--- src/rtl/rr_arbiter_8.sv ---
// Eight-requester round-robin arbiter with sticky, registered one-hot grants.
// Optional grant hold timeout is enabled with `define RR_ARB_HOLD_TIMEOUT_EN.
module rr_arbiter_8 #(
  parameter int unsigned MAX_HOLD = 16
) (
  input  logic       clk,
  input  logic       rst_n,
  input  logic [7:0] req,
  output logic [7:0] gnt,
  output logic [2:0] gnt_id,
  output logic       gnt_valid,
  output logic       timeout
);

  localparam int unsigned N_REQ = 8;
  localparam int unsigned ID_W  = 3;
  localparam int unsigned CNT_W = 8;

  typedef enum logic {IDLE, GRANT} state_t;

  state_t            state, state_nxt;
  logic [N_REQ-1:0]  gnt_nxt;
  logic [ID_W-1:0]   gnt_id_nxt;
  logic              gnt_valid_nxt;
  logic              timeout_nxt;
  logic [ID_W-1:0]   last_id, last_id_nxt;
  logic [N_REQ-1:0]  arb_req;
  logic [ID_W-1:0]   arb_last;
  logic [ID_W:0]     arb_res;
  logic              owner_rel;
  logic              hold_hit;
`ifdef RR_ARB_HOLD_TIMEOUT_EN
  logic [CNT_W-1:0]  hold_cnt, hold_cnt_nxt;
`endif

  // Highest set index below l wins; otherwise highest set index overall. MSB of result = found.
  function automatic logic [ID_W:0] arb(input logic [N_REQ-1:0] r, input logic [ID_W-1:0] l);
    logic [N_REQ-1:0] m;
    logic [ID_W:0]    res;
    res = '0;
    for (int i = 0; i < int'(N_REQ); i++) m[i] = r[i] && (ID_W'(i) < l);
    if (m == '0) m = r;
    for (int i = 0; i < int'(N_REQ); i++) if (m[i]) res = {1'b1, ID_W'(i)};
    return res;
  endfunction

  // On release or timeout the current owner is excluded and becomes the rotation point.
  assign arb_req  = (state == GRANT) ? (req & ~gnt) : req;
  assign arb_last = (state == GRANT) ? gnt_id : last_id;
  assign arb_res  = arb(arb_req, arb_last);
  assign owner_rel = !req[gnt_id];
`ifdef RR_ARB_HOLD_TIMEOUT_EN
  assign hold_hit = (hold_cnt == CNT_W'(MAX_HOLD - 1));
`else
  assign hold_hit = 1'b0;
`endif

  always_comb begin
    state_nxt     = state;
    gnt_nxt       = gnt;
    gnt_id_nxt    = gnt_id;
    gnt_valid_nxt = gnt_valid;
    timeout_nxt   = 1'b0;
    last_id_nxt   = last_id;
`ifdef RR_ARB_HOLD_TIMEOUT_EN
    hold_cnt_nxt  = hold_cnt;
`endif
    case (state)
      IDLE: begin
        if (arb_res[ID_W]) begin
          state_nxt     = GRANT;
          gnt_nxt       = N_REQ'(1) << arb_res[ID_W-1:0];
          gnt_id_nxt    = arb_res[ID_W-1:0];
          gnt_valid_nxt = 1'b1;
`ifdef RR_ARB_HOLD_TIMEOUT_EN
          hold_cnt_nxt  = '0;
`endif
        end
      end
      GRANT: begin
        if (owner_rel || hold_hit) begin
          last_id_nxt = gnt_id;
          timeout_nxt = !owner_rel;
`ifdef RR_ARB_HOLD_TIMEOUT_EN
          hold_cnt_nxt = '0;
`endif
          if (arb_res[ID_W]) begin
            gnt_nxt       = N_REQ'(1) << arb_res[ID_W-1:0];
            gnt_id_nxt    = arb_res[ID_W-1:0];
            gnt_valid_nxt = 1'b1;
          end else begin
            state_nxt     = IDLE;
            gnt_nxt       = '0;
            gnt_id_nxt    = '0;
            gnt_valid_nxt = 1'b0;
          end
        end else begin
`ifdef RR_ARB_HOLD_TIMEOUT_EN
          if (hold_cnt != {CNT_W{1'b1}}) hold_cnt_nxt = hold_cnt + CNT_W'(1);
`endif
        end
      end
      default: state_nxt = IDLE;
    endcase
  end

  always_ff @(posedge clk) begin
    if (!rst_n) begin
      state     <= IDLE;
      gnt       <= '0;
      gnt_id    <= '0;
      gnt_valid <= 1'b0;
      timeout   <= 1'b0;
      last_id   <= '0;
`ifdef RR_ARB_HOLD_TIMEOUT_EN
      hold_cnt  <= '0;
`endif
    end else begin
      state     <= state_nxt;
      gnt       <= gnt_nxt;
      gnt_id    <= gnt_id_nxt;
      gnt_valid <= gnt_valid_nxt;
      timeout   <= timeout_nxt;
      last_id   <= last_id_nxt;
`ifdef RR_ARB_HOLD_TIMEOUT_EN
      hold_cnt  <= hold_cnt_nxt;
`endif
    end
  end

endmodule
--- config.mk ---
export PLATFORM = asap7
export DESIGN_NAME = rr_arbiter_8
export DESIGN_NICKNAME = d
export VERILOG_FILES = /design/src/rtl/rr_arbiter_8.sv
export SDC_FILE = /design/constraint.sdc
export NUM_CORES = 1
export LEC_CHECK = 0
export BUFFER_PORTS_ARGS = -buffer_cell BUFx2_ASAP7_75t_R
export CORE_UTILIZATION = 28
export CORNER = TC
export DETAILED_ROUTE_END_ITERATION = 7
export GPL_TIMING_DRIVEN = 0
export HOLD_SLACK_MARGIN = 2.0
export MAX_ROUTING_LAYER = M5
export SLEW_MARGIN = 0
export SYNTH_ARGS = -nofsm -noshare
export SYNTH_HDL_FRONTEND = slang
export SYNTH_SLANG_ARGS = --single-unit
--- constraint.sdc ---
# times in ps, capacitances in fF
create_clock -name clk -period 475 [get_ports clk]
set_input_delay 47.5 -clock clk [delete_from_list [all_inputs] [get_ports clk]]
set_output_delay 47.5 -clock clk [all_outputs]
set_load 5 [all_outputs]
---- Word level (Yosys, flattened, before mapping) ----
Cells that the tools add are included.
word-level totals
  register bits after elaboration ......... 16
  bits of input ports ..................... 10
  output and inout bits ................... 13
cells by class
  magnitude comparators ................... 8
  equal/unequal tests ..................... 2
  shifts and indexed selects .............. 1
  multiplexer cells ....................... 27
  bitwise logic cells ..................... 4
  reductions and logical operators ........ 10
operators with widths
  operator                                                    count
  two-way mux 8 bit                                           5
  two-way mux 4 bit                                           8
  one-hot mux 8 bit (2 select lines)                          1
  two-way mux 3 bit                                           4
  less-than comparator 3 bit, first input constant            3
  bitwise AND 8 bit                                           1
  NOT 8 bit                                                   1
  << shifter 1 x 3 -> 8 bit, first input constant             1
  logical AND 1 bit                                           7
  zero test 7 bit                                             1
  less-than comparator 1 x 3 -> 1 bit, first input constant   2
  less-than comparator 2 x 3 -> 1 bit, first input constant   2
  one-hot mux 3 bit (2 select lines)                          1
  two-way mux 1 bit                                           5
  less-than comparator 3 x 4 -> 1 bit, second input constant  1
  != test 2 bit, second input constant                        2
  one-hot mux 1 bit (2 select lines)                          2
  AND reduction 2 bit                                         2
  binary-select mux 1 bit (select 3 bit)                      1
  NOT 1 bit                                                   2

---- Logic depth before layout (Yosys ltp) ----
Gate-level depths: netlist (run 1).
  word-level depth ........................ 18
  gate-level depth with buffers ........... 11
  mapped depth without buffers ............ 9

---- Worst setup path before layout (run 1) ----
Ideal clock, no wire load.
  path kind ............................... register to register
  start ................................... register state
  end ..................................... register gnt[2]
  library setup time ...................... 17.8 ps
  arrival ................................. 376.2 ps
  required time ........................... 457.2 ps
  slack ................................... 81.0 ps
  cell stages (with the launch flop) ...... 12
  path buffers ............................ 2
  path through ............................ DFFHQNx1 -> BUFx6f -> AND2x4 -> AOI21x1 -> OA31x2 -> OR4x1 -> OA211x2 -> NAND2x2 -> OA31x2 -> BUFx6f -> AND4x1 -> OA21x2
on the way
  longest elaborated chain between the ends .. 16
ends and longest elaborated chain
  what                                                                   line        RTL
  from (decl)                                                            21          state_t state, state_nxt;
  from (signal assigned)                                                 119         state <= state_nxt;
  two-way mux 3 bit                                                      49          assign arb_last = (state == GRANT) ? gnt_id : last_id;
  less-than comparator 1 x 3 -> 1 bit, or another cell as far along      41          for (int i = 0; i < int'(N_REQ); i++) m[i] = r[i] && (ID_W'(i) < l);
  logical AND 1 bit                                                      41
  zero test 7 bit                                                        42          if (m == '0) m = r;
  two-way mux 8 bit                                                      42
  two-way mux 4 bit (7 in series)                                        43          for (int i = 0; i < int'(N_REQ); i++) if (m[i]) res = {1'b1, ID_W'(i)};
  << shifter 1 x 3 -> 8 bit / two-way mux 4 bit (equally long branches)  72, 88, 43
  two-way mux 8 bit                                                      87          if (arb_res[ID_W]) begin
  two-way mux 8 bit                                                      81          if (owner_rel || hold_hit) begin
  one-hot mux 8 bit (2 select lines)                                     68          case (state)
  to (signal assigned)                                                   120         gnt <= gnt_nxt;
  to (decl)                                                              9           output logic [7:0] gnt,
Parallel ways exist; a longest one is shown, timed or not. The select of a mux whose other input is x is not followed.
A chain may end at the register's enable or synchronous reset.

---- Worst setup path after layout (run 1) ----
Same ends and word-level chain as after synthesis.

==> results.sh, run 1 <==
export IMPL_yosys_warnings=1
export IMPL_grt_start_max_net_pins=11
export IMPL_synth_top_area_share_pct=24.30
export IMPL_initialDrtViolationCount=6
export IMPL_clockRootBuffer="BUFx2"
export IMPL_grt_pass1_vias=1449
export IMPL_clkLatencyLatePin_ps=45
export IMPL_cp_data_arrival_time_ps=457
export IMPL_cts_max_level=1
export IMPL_synth_nets=171
export IMPL_synth_seq_area_share_pct=24.30
export IMPL_wl_m4_um=20
export IMPL_crit_path_max_fanout=10
export IMPL_status="finished clean"
export IMPL_core_area_um2=66.48
export IMPL_die_y_um=10.28
export IMPL_cts_resized=0
export IMPL_drtPass1Iterations=2
export IMPL_cp_endpoint="gnt[2]"
export IMPL_place_gp_congestion=0.5643
export IMPL_die_area_um2=105.7
export IMPL_synth_area_leader_cell="DFFHQNx1"
export IMPL_r2r_end="gnt[2]"
export IMPL_grt_overflow=0
export IMPL_worst_slew_pin_slew_ps=82.70
export IMPL_vias_per_cell=6.362
export IMPL_finalSetupViolCount=0
export IMPL_grt_pass1_wl_um=686
export IMPL_hold_viol_final=0
export IMPL_fp_row_count=30
export IMPL_antenna_cells=0
export IMPL_crit_start="state"
export IMPL_clk_pin_slew_ps=30
export IMPL_required_ps=512
export IMPL_syn_inst=161
export IMPL_r2r_slack_ps=55
export IMPL_irDropWorstVdd_mv=2.122
export IMPL_fin_setup_tns_ps=0
export IMPL_dp_hpwl_um=353.3
export IMPL_final_layout_size_suffix_gt1_share_pct=44.09
export IMPL_m3WireLength_um=211
export IMPL_wire_per_inst_um=1.744
export IMPL_slew_headroom_pct=74.16
export IMPL_maxCapViolations=0
export IMPL_die_w_um=10.28
export IMPL_cts_hold_buf=0
export IMPL_finalCritPeriodShare_pct=88.48
export IMPL_reg2regPathDepth=11
export IMPL_drcViolationCount=0
export IMPL_avgSynthCellArea_um2=0.1193
export IMPL_postRouteAntennaNets=0
export IMPL_portBuffers=21
export IMPL_maxSlewViolCount=0
export IMPL_period_needed_ps=420.3
export IMPL_rsz0062_at_grt="no"
export IMPL_ys_seq_elements=16
export IMPL_synth_most_common_cell="INVx1"
export IMPL_start_util_pct=28.88
export IMPL_synth_main_ff_cell="DFFHQNx1"
export IMPL_startpoint_type="register"
export IMPL_final_util_pct=34.32
export IMPL_synth_common_cells="INVx1, OA21x2, DFFHQNx1, AO21x1, OA211x2"
export IMPL_post_cts_setup_buffer_count=0
export IMPL_fin_nets=197
export IMPL_skew_ps=3.961
export IMPL_layout_area_overhead_vs_synth_pct=18.83
export IMPL_cts_made_buffers=3
export IMPL_reg2reg_from="state"
export IMPL_path_class="reg -> reg"
export IMPL_io_pins=23
export IMPL_wl_m2_um=181
export IMPL_hold_path_class="in -> reg"
export IMPL_cts_tree="built"
export IMPL_synthTopCellsByArea="DFFHQNx1, OA21x2, OA211x2"
export IMPL_power_density_nw_per_um2=13160
export IMPL_wirelength_um=429
export IMPL_power_leakage_uw=0.01758
export IMPL_synthArstFlopShare_pct=0
export IMPL_fmax_mhz=2379
export IMPL_synth_distinct_cells=34
export IMPL_grt_usage_pct=6.369
export IMPL_whs_ps=29.36
export IMPL_clk_path_buf_depth=2
export IMPL_route_vias_total=1565
export IMPL_cts_num_sinks=16
export IMPL_netlist_area_um2=19.20
export IMPL_cp_end_kind="register"
worst max-delay path: stages, from the launching register on:
cell      delay [ps]
DFFHQNx1          65
BUFx6f            28
AND2x4            23
AOI21x1           28
OA31x2            41
OR4x1             44
OA211x2           50
NAND2x2           16
OA31x2            33
BUFx6f            25
AND4x1            32
OA21x2            22
routing by layer:
metal | GRT usage, % | up-vias | share of wire, %
M1 | - | 631 | -
M2 | 11.03 | 826 | 42
M3 | 10.32 | 83 | 49
M4 | 0.7485 | 25 | 4.7
M5 | 1.480 | 0 | 3.3
M6 | - | 0 | 0
M7 | - | - | 0
cell families (layout without fill, tap and decap cells):
| family | count (synthesis) | in the layout | synth area share, % |
|---|---|---|---|
| AOI/OAI and AO/OA | 69 | 69 | 43.28 |
| buffers and inverters | 27 | 52 | 8.125 |
| DFF | 16 | 16 | 24.30 |
| other | 1 | 1 | 0.2278 |
| and+or+nand+nor | 48 | 48 | 24.07 |
stage by stage:
step | instances | area [um^2] | worst slack (ps) | total power [uW]
floorplan | 161 | 19.20 | 81.00 | 246.8
global placement | 242 | 22.48 | 54.32 | 278.3
detailed placement | 242 | 22.48 | 55.06 | 277.8
CTS | 246 | 22.82 | 55.40 | 300.1
global route | 246 | 22.82 | 43.26 | 310.8
finish | 246 | 22.82 | 54.73 | 300.3
power breakdown:
part / internal [uW] / switching (uW)
Clock: 10.3 / 13.3
Sequential: 62.5 / 11.3
Combinational: 86.2 / 117
cell usage in the layout (no fill, tap or decap), types with 2 or more instances in the layout:
cell,Yosys,final
AO32x1,5,5
NAND2x1,9,9
OAI21x1,5,5
AO22x1,2,2
AND3x1,5,5
BUFx6f,2,2
AOI21x1,5,5
OA211x2,11,11
NOR2x1,7,7
AOI211x1,2,2
OR4x1,2,2
NAND2x2,2,2
INVx1,20,20
AND4x1,5,5
AOI22x1,2,2
OR3x1,2,2
BUFx4f,1,2
DFFHQNx1,16,16
AO31x2,2,2
OR2x2,3,3
BUFx2,3,27
AND2x2,10,10
OA21x2,17,17
OAI22x1,2,2
AO21x1,11,11
OA31x2,2,2
cell type report:
| class | count | area, um^2 |
|---|---|---|
| Buffer | 6 | 0.6269 |
| Clock buffer | 4 | 0.3353 |
| Fill cell | 348 | 43.67 |
| Inverter | 21 | 0.9331 |
| Multi-Input combinational cell | 117 | 12.93 |
| Sequential cell | 16 | 4.666 |
| Tap cell | 60 | 1.750 |
| Tie cell | 1 | 0.04374 |
| Timing Repair Buffer | 21 | 1.531 |
worst min-delay path by stage:
stage | startpoint | end | slack [ps] | depth (start not counted)
final | rst_n | gnt_id[1] | 29 | 3
after global routing | rst_n | gnt_id[1] | 30 | 3
after CTS | rst_n | gnt_id[1] | 29 | 3
after detailed placement | last_id[2] | last_id[2] | 69 | 2
after global placement | last_id[2] | last_id[2] | 69 | 2
after floorplan | rst_n | gnt_id[1] | 55 | 2
sequential cells by signal, summed over array words and instances (netlist names):
| register | flops |
|---|---|
| gnt_id | 3 |
| gnt | 8 |
| gnt_valid | 1 |
| state | 1 |
| last_id | 3 |
Note: power is estimated with default switching activity, not from simulation.
==> run 2: changes to the inputs <==
BUFFER_PORTS_ARGS = default   (was -buffer_cell BUFx2_ASAP7_75t_R)
DONT_BUFFER_PORTS = 1   (was default)
REMOVE_ABC_BUFFERS = 1   (was default)
clock period = 450 ps   (was 475 ps; I/O delays follow)
==> results.sh, run 2 (synthesis results as in run 1) <==
export IMPL_wl_m2_um=160
export IMPL_reg_largest_list="gnt: 8 flops, gnt_id: 3 flops, last_id: 3 flops"
export IMPL_cp_end_kind="register"
export IMPL_fmax_mhz=2338
export IMPL_antenna_cells=0
export IMPL_status="finished clean"
export IMPL_seqPwrFrac_pct=27.0
export IMPL_grt_pass1_vias=1415
export IMPL_power_uw=299.9
export IMPL_grt_usage_pct=6.512
export IMPL_path_class="reg -> reg"
export IMPL_final_util_pct=31.91
export IMPL_place_gp_congestion=0.5263
export IMPL_reg2regPathDepth=8
export IMPL_wirelength_um=428
export IMPL_layout_common_cells="INVx1, OA21x2, DFFHQNx1"
export IMPL_grt_pass1_wl_um=688
export IMPL_r2r_end="gnt[2]"
export IMPL_initialDrtViolationCount=20
export IMPL_fin_nets=175
export IMPL_cts_num_sinks=16
export IMPL_postRouteAntennaNets=0
export IMPL_clockRootBuffer="BUFx2"
export IMPL_clk_pin_slew_ps=30
export IMPL_cp_data_arrival_time_ps=462
export IMPL_slew_headroom_pct=70.17
export IMPL_worst_slew_pin_slew_ps=95.45
export IMPL_cts_made_buffers=3
export IMPL_route_vias_total=1498
export IMPL_power_leakage_uw=0.01554
export IMPL_fill_cells=330
export IMPL_placedInstanceArea_um2=20.32
export IMPL_dp_slack_ps=-71.34
export IMPL_hold_depth=2
export IMPL_die_w_um=10.28
export IMPL_whs_ps=3.939
export IMPL_grt_start_max_net_pins=14
export IMPL_wire_per_inst_um=1.911
export IMPL_drcViolationCount=0
export IMPL_min_from="rst_n"
export IMPL_start_util_pct=28.88
export IMPL_core_area_um2=66.48
export IMPL_hold_viol_final=0
export IMPL_combPwrFrac_pct=64.6
export IMPL_setup_slack_ps=22.27
export IMPL_rsz0062_at_grt="no"
export IMPL_netSwitchingFraction_pct=48.01
export IMPL_startpoint_type="register"
export IMPL_min_to="gnt_id[1]"
export IMPL_grt_overflow=0
export IMPL_clk_path_buf_depth=2
export IMPL_irDropWorstVdd_mv=2.164
export IMPL_die_area_um2=105.7
export IMPL_portBuffers=0
export IMPL_period_needed_ps=427.7
export IMPL_die_y_um=10.28
export IMPL_skew_ps=3.278
export IMPL_p_sw_uw=144.0
export IMPL_layout_commonest_cell="INVx1"
export IMPL_power_density_nw_per_um2=14140
export IMPL_drtPass1Iterations=2
export IMPL_fp_row_count=30
export IMPL_io_pins=23
export IMPL_layout_area_overhead_vs_synth_pct=10.48
export IMPL_hold_path_class="in -> reg"
export IMPL_fin_area_um2=21.21
export IMPL_finalSetupViolCount=0
export IMPL_reg2reg_from="gnt_id[1]"
export IMPL_pwr_share_clk_pct=8.4
export IMPL_finalCritPeriodShare_pct=95.05
export IMPL_m3WireLength_um=203
export IMPL_cts_tree="built"
export IMPL_regMostFlops="gnt"
export IMPL_dp_hpwl_um=332.4
export IMPL_largest_reg_flops=8
export IMPL_cts_max_level=1
export IMPL_required_ps=485
export IMPL_vias_per_cell=6.688
export IMPL_final_layout_size_suffix_gt1_share_pct=37.20
export IMPL_maxCapViolations=0
export IMPL_clkLatencyLatePin_ps=45
export IMPL_crit_path_max_fanout=13
export IMPL_maxSlewViolCount=0
export IMPL_p_int_uw=155.9
export IMPL_r2r_slack_ps=22
export IMPL_wl_m4_um=30
## run 2: cell types whose count changed in the layout (fill, tap and decap cells not counted)
cell,delta
BUFx2,-23
BUFx3,+2
BUFx4f,-1
DFFHQNx1,-1
DFFHQNx2,+1
## run 2: worst max-delay path, cell delays in order, from the launching register on
cell and delay (ps):
DFFHQNx1 95, AOI21x1 55, OA31x2 43, OR4x1 44, OA211x2 50, NAND2x2 16, OA31x2 50, AND4x1 38
OA21x2 22
## run 2: per-layer routing
layer | GRT usage, % | vias up | part of all wire (%)
M5 | 2.687 | 0 | 7.7
M4 | 1.460 | 23 | 7.0
M7 | - | - | 0
M3 | 9.974 | 75 | 47
M1 | - | 587 | -
M6 | - | 0 | 0
M2 | 10.31 | 813 | 37
## run 2: cell type report
type / instances / area, um^2 / area share, %
tap: 60 / 1.750 / 8.247
tie: 1 / 0.04374 / 0.2062
multi-input combinational: 117 / 12.93 / 60.96
clock buffer: 4 / 0.3353 / 1.581
sequential: 16 / 4.680 / 22.06
timing repair buffer: 5 / 0.5395 / 2.543
inverter: 21 / 0.9331 / 4.399
## run 2: worst max-delay path by stage
stage / endpoint / slack (ps) / startpoint
2_1_floorplan: gnt[2] / -28 / state
3_3_place_gp: gnt[5] / -75 / state
3_5_place_dp: gnt[5] / -71 / state
4_1_cts: gnt[2] / 24 / gnt_id[1]
5_1_grt: gnt_id[1] / 9 / state
6_report: gnt[2] / 22 / gnt_id[1]
## run 2: power groups by stage
stage	clock (uW)	sequential [uW]	combinational (uW)
4_1_cts	25.3	81.1	194
2_1_floorplan	0	82.8	170
3_5_place_dp	0	85.5	187
6_report	25.2	81.0	194
3_3_place_gp	0	85.5	188
5_1_grt	26.8	82.4	202
## run 2: what timing repair did
| action | 4_1_cts | 5_1_grt |
|---|---|---|
| hold buffers | 1 | 0 |
| setup buffers | 4 | 0 |
| resized for setup | 1 | 0 |
| endpoints found under the hold margin | 7 | 0 |
| setup endpoints to repair | 13 | 0 |
## run 2: metrics by stage
stage                     cells  setup TNS (ps)
after global routing        224               0
final                       224               0
after CTS                   224               0
after detailed placement    215          -684.6
after floorplan             155          -186.4
after global placement      215          -726.9
==> run 3: changes to the inputs <==
ABC_AREA = 1   (was default)
GPL_ROUTABILITY_DRIVEN = 0   (was default)
==> results.sh, run 3 <==
export IMPL_cts_tree="built"
export IMPL_maxSlewViolCount=0
export IMPL_crit_start="state"
export IMPL_layout_common_cells="NAND2x1, INVx1, OAI21x1, AOI21x1"
export IMPL_period_needed_ps=431.3
export IMPL_final_layout_size_suffix_gt1_share_pct=22.86
export IMPL_die_y_um=11.19
export IMPL_hold_depth=2
export IMPL_cts_max_level=1
export IMPL_regArea_um2=4.695
export IMPL_clkLatencyLatePin_ps=45
export IMPL_power_leakage_uw=0.01817
export IMPL_antenna_cells=0
export IMPL_grt_start_max_net_pins=14
export IMPL_fin_area_um2=25.54
export IMPL_finalCritPeriodShare_pct=95.83
export IMPL_synth_area_leader_cell="DFFHQNx1"
export IMPL_critPathSlowestCell="DFFHQNx2"
export IMPL_grt_overflow=0
export IMPL_synth_seq_area_share_pct=19.74
export IMPL_reg2regPathDepth=14
export IMPL_top_layer="M5"
export IMPL_crit_family="simple AND/OR/NAND/NOR gates"
export IMPL_drtPass1Iterations=2
export IMPL_r2r_end="gnt[3]"
export IMPL_wire_per_inst_um=1.714
export IMPL_r2r_slack_ps=19
export IMPL_multiInputGateArea_um2=16.26
export IMPL_wl_m4_um=29
export IMPL_synth_distinct_cells=27
export IMPL_status="finished clean"
export IMPL_max_stage_delay_ps=69
export IMPL_worst_slew_pin_slew_ps=162.3
export IMPL_grt_pass1_wl_um=760
export IMPL_fin_nets=222
export IMPL_maxCapViolations=0
export IMPL_irDropWorstVdd_mv=2.193
export IMPL_netSwitchingFraction_pct=57.79
export IMPL_crit_chain="BUFx6f -> NAND2x2 -> OAI21x1 -> NAND2x1 -> OAI21x1 -> NAND3x2 -> NOR2x2 -> AOI21x1 -> NAND3x1 -> OAI21x1 -> BUFx3 -> AOI21x1 -> NAND2x1 -> AOI21x1"
export IMPL_synthTopCellsByArea="DFFHQNx1, NAND2x1, AOI21x1"
export IMPL_cp_data_arrival_time_ps=473
export IMPL_largest_reg_flops=8
export IMPL_hold_viol_final=0
export IMPL_crit_path_max_fanout=10
export IMPL_drcViolationCount=0
export IMPL_initialDrtViolationCount=27
export IMPL_vias_per_cell=5.739
export IMPL_wl_m2_um=186
export IMPL_netlist_area_um2=23.63
export IMPL_p_int_uw=189.2
export IMPL_cp_end_kind="register"
export IMPL_cts_made_buffers=3
export IMPL_fin_setup_tns_ps=0
export IMPL_crit_cells=14
export IMPL_placedInstanceArea_um2=24.67
export IMPL_finalSetupViolCount=0
export IMPL_seqPwrFrac_pct=19.3
export IMPL_required_ps=492
export IMPL_cp_endpoint="gnt[3]"
export IMPL_power_density_nw_per_um2=17550
export IMPL_p_sw_uw=259.0
export IMPL_m3WireLength_um=240
export IMPL_skew_ps=3.566
export IMPL_route_vias_total=1584
export IMPL_dp_hpwl_um=383.7
export IMPL_syn_inst=209
export IMPL_pwr_share_clk_pct=4.6
export IMPL_avgSynthCellArea_um2=0.1131
export IMPL_core_area_um2=81.31
export IMPL_synth_common_cells="NAND2x1, INVx1, AOI21x1, OAI21x1, DFFHQNx1"
export IMPL_power_uw=448.2
export IMPL_io_pins=23
export IMPL_start_util_pct=29.07
export IMPL_combPwrFrac_pct=76.1
export IMPL_portBuffers=0
export IMPL_fp_row_count=33
export IMPL_clk_pin_slew_ps=30
export IMPL_postRouteAntennaNets=0
export IMPL_regMostFlops="gnt"
export IMPL_fill_cells=410
export IMPL_reg2reg_from="state"
export IMPL_startpoint_type="register"
export IMPL_path_class="reg -> reg"
export IMPL_slew_headroom_pct=49.27
export IMPL_grt_pass1_vias=1552
export IMPL_layout_commonest_cell="NAND2x1"
export IMPL_grt_usage_pct=6.287
export IMPL_layout_area_overhead_vs_synth_pct=8.082
export IMPL_fmax_mhz=2319
export IMPL_reg_largest_list="gnt: 8 flops, gnt_id: 3 flops, last_id: 3 flops"
export IMPL_die_area_um2=125.1
export IMPL_clockRootBuffer="BUFx2"
export IMPL_wirelength_um=473
export IMPL_synth_top_area_share_pct=19.74
export IMPL_crit_buf_inv=2
export IMPL_clk_path_buf_depth=2
export IMPL_hold_path_class="in -> reg"
export IMPL_rsz0062_at_grt="no"
export IMPL_synthArstFlopShare_pct=0
export IMPL_yosys_warnings=1
export IMPL_cts_num_sinks=16
export IMPL_synth_main_ff_cell="DFFHQNx1"
export IMPL_synth_most_common_cell="NAND2x1"
export IMPL_ys_seq_elements=16
export IMPL_die_w_um=11.19
run 3: worst min path at each step:
stage	startpoint	end	slack, ps
3_5_place_dp	rst_n	gnt[7]	49
6_report	rst_n	last_id[0]	10
4_1_cts	rst_n	last_id[0]	10
5_1_grt	rst_n	last_id[0]	9
3_3_place_gp	rst_n	gnt[7]	49
2_1_floorplan	rst_n	gnt[7]	46
run 3: cells by family after synthesis:
group           synth area share (%)
flops                          19.74
other cells                   0.1851
simple gates                   38.06
buf+inv                        11.29
compound gates                 30.72
run 3: worst reg2reg max path, stage delays in order, from the launching register on:
cell and delay (ps):
DFFHQNx2 69, BUFx6f 30, NAND2x2 14, OAI21x1 34, NAND2x1 38, OAI21x1 21
NAND3x2 30, NOR2x2 25, AOI21x1 30, NAND3x1 20, OAI21x1 25, BUFx3 41
AOI21x1 19, NAND2x1 23, AOI21x1 12
run 3: timing repair:
item	in CTS	in global routing
pin swaps	1	0
hold buffers	1	0
endpoints found under the hold margin	6	0
endpoints found under the setup margin	12	4
setup buffers	2	3
resized for setup	2	0
run 3: metrics by stage:
step,cells,hold slack [ps],util [%],setup slack [ps]
after floorplan,201,45.87,-,-58.51
after global placement,267,49.13,30.34,-115.0
after detailed placement,267,49.36,30.34,-112.3
after CTS,273,9.674,31.02,9.093
after global routing,276,8.841,31.41,1.336
final,276,9.726,31.41,18.75
run 3: layout make-up:
cell class,count,share of cell area (%)
Inverter,38,6.963
Timing Repair Buffer,6,2.454
Sequential cell,16,18.38
Tie cell,1,0.1712
Tap cell,66,7.534
Clock buffer,3,0.8562
Multi-Input combinational cell,146,63.64
run 3: power by group through the flow:
stage | Combinational [uW] | Clock [uW] | Sequential (uW)
2_1_floorplan | 300 | 0 | 91.2
3_3_place_gp | 327 | 0 | 93.7
3_5_place_dp | 328 | 0 | 94.2
4_1_cts | 334 | 20.9 | 90.6
5_1_grt | 359 | 21.7 | 87.9
6_report | 341 | 20.5 | 86.6
run 3: layer usage:
metal / vias up / global-route usage, %
M7: - / -
M6: 0 / -
M5: 0 / 1.315
M4: 16 / 1.266
M3: 57 / 10.47
M2: 845 / 10.20
M1: 666 / -
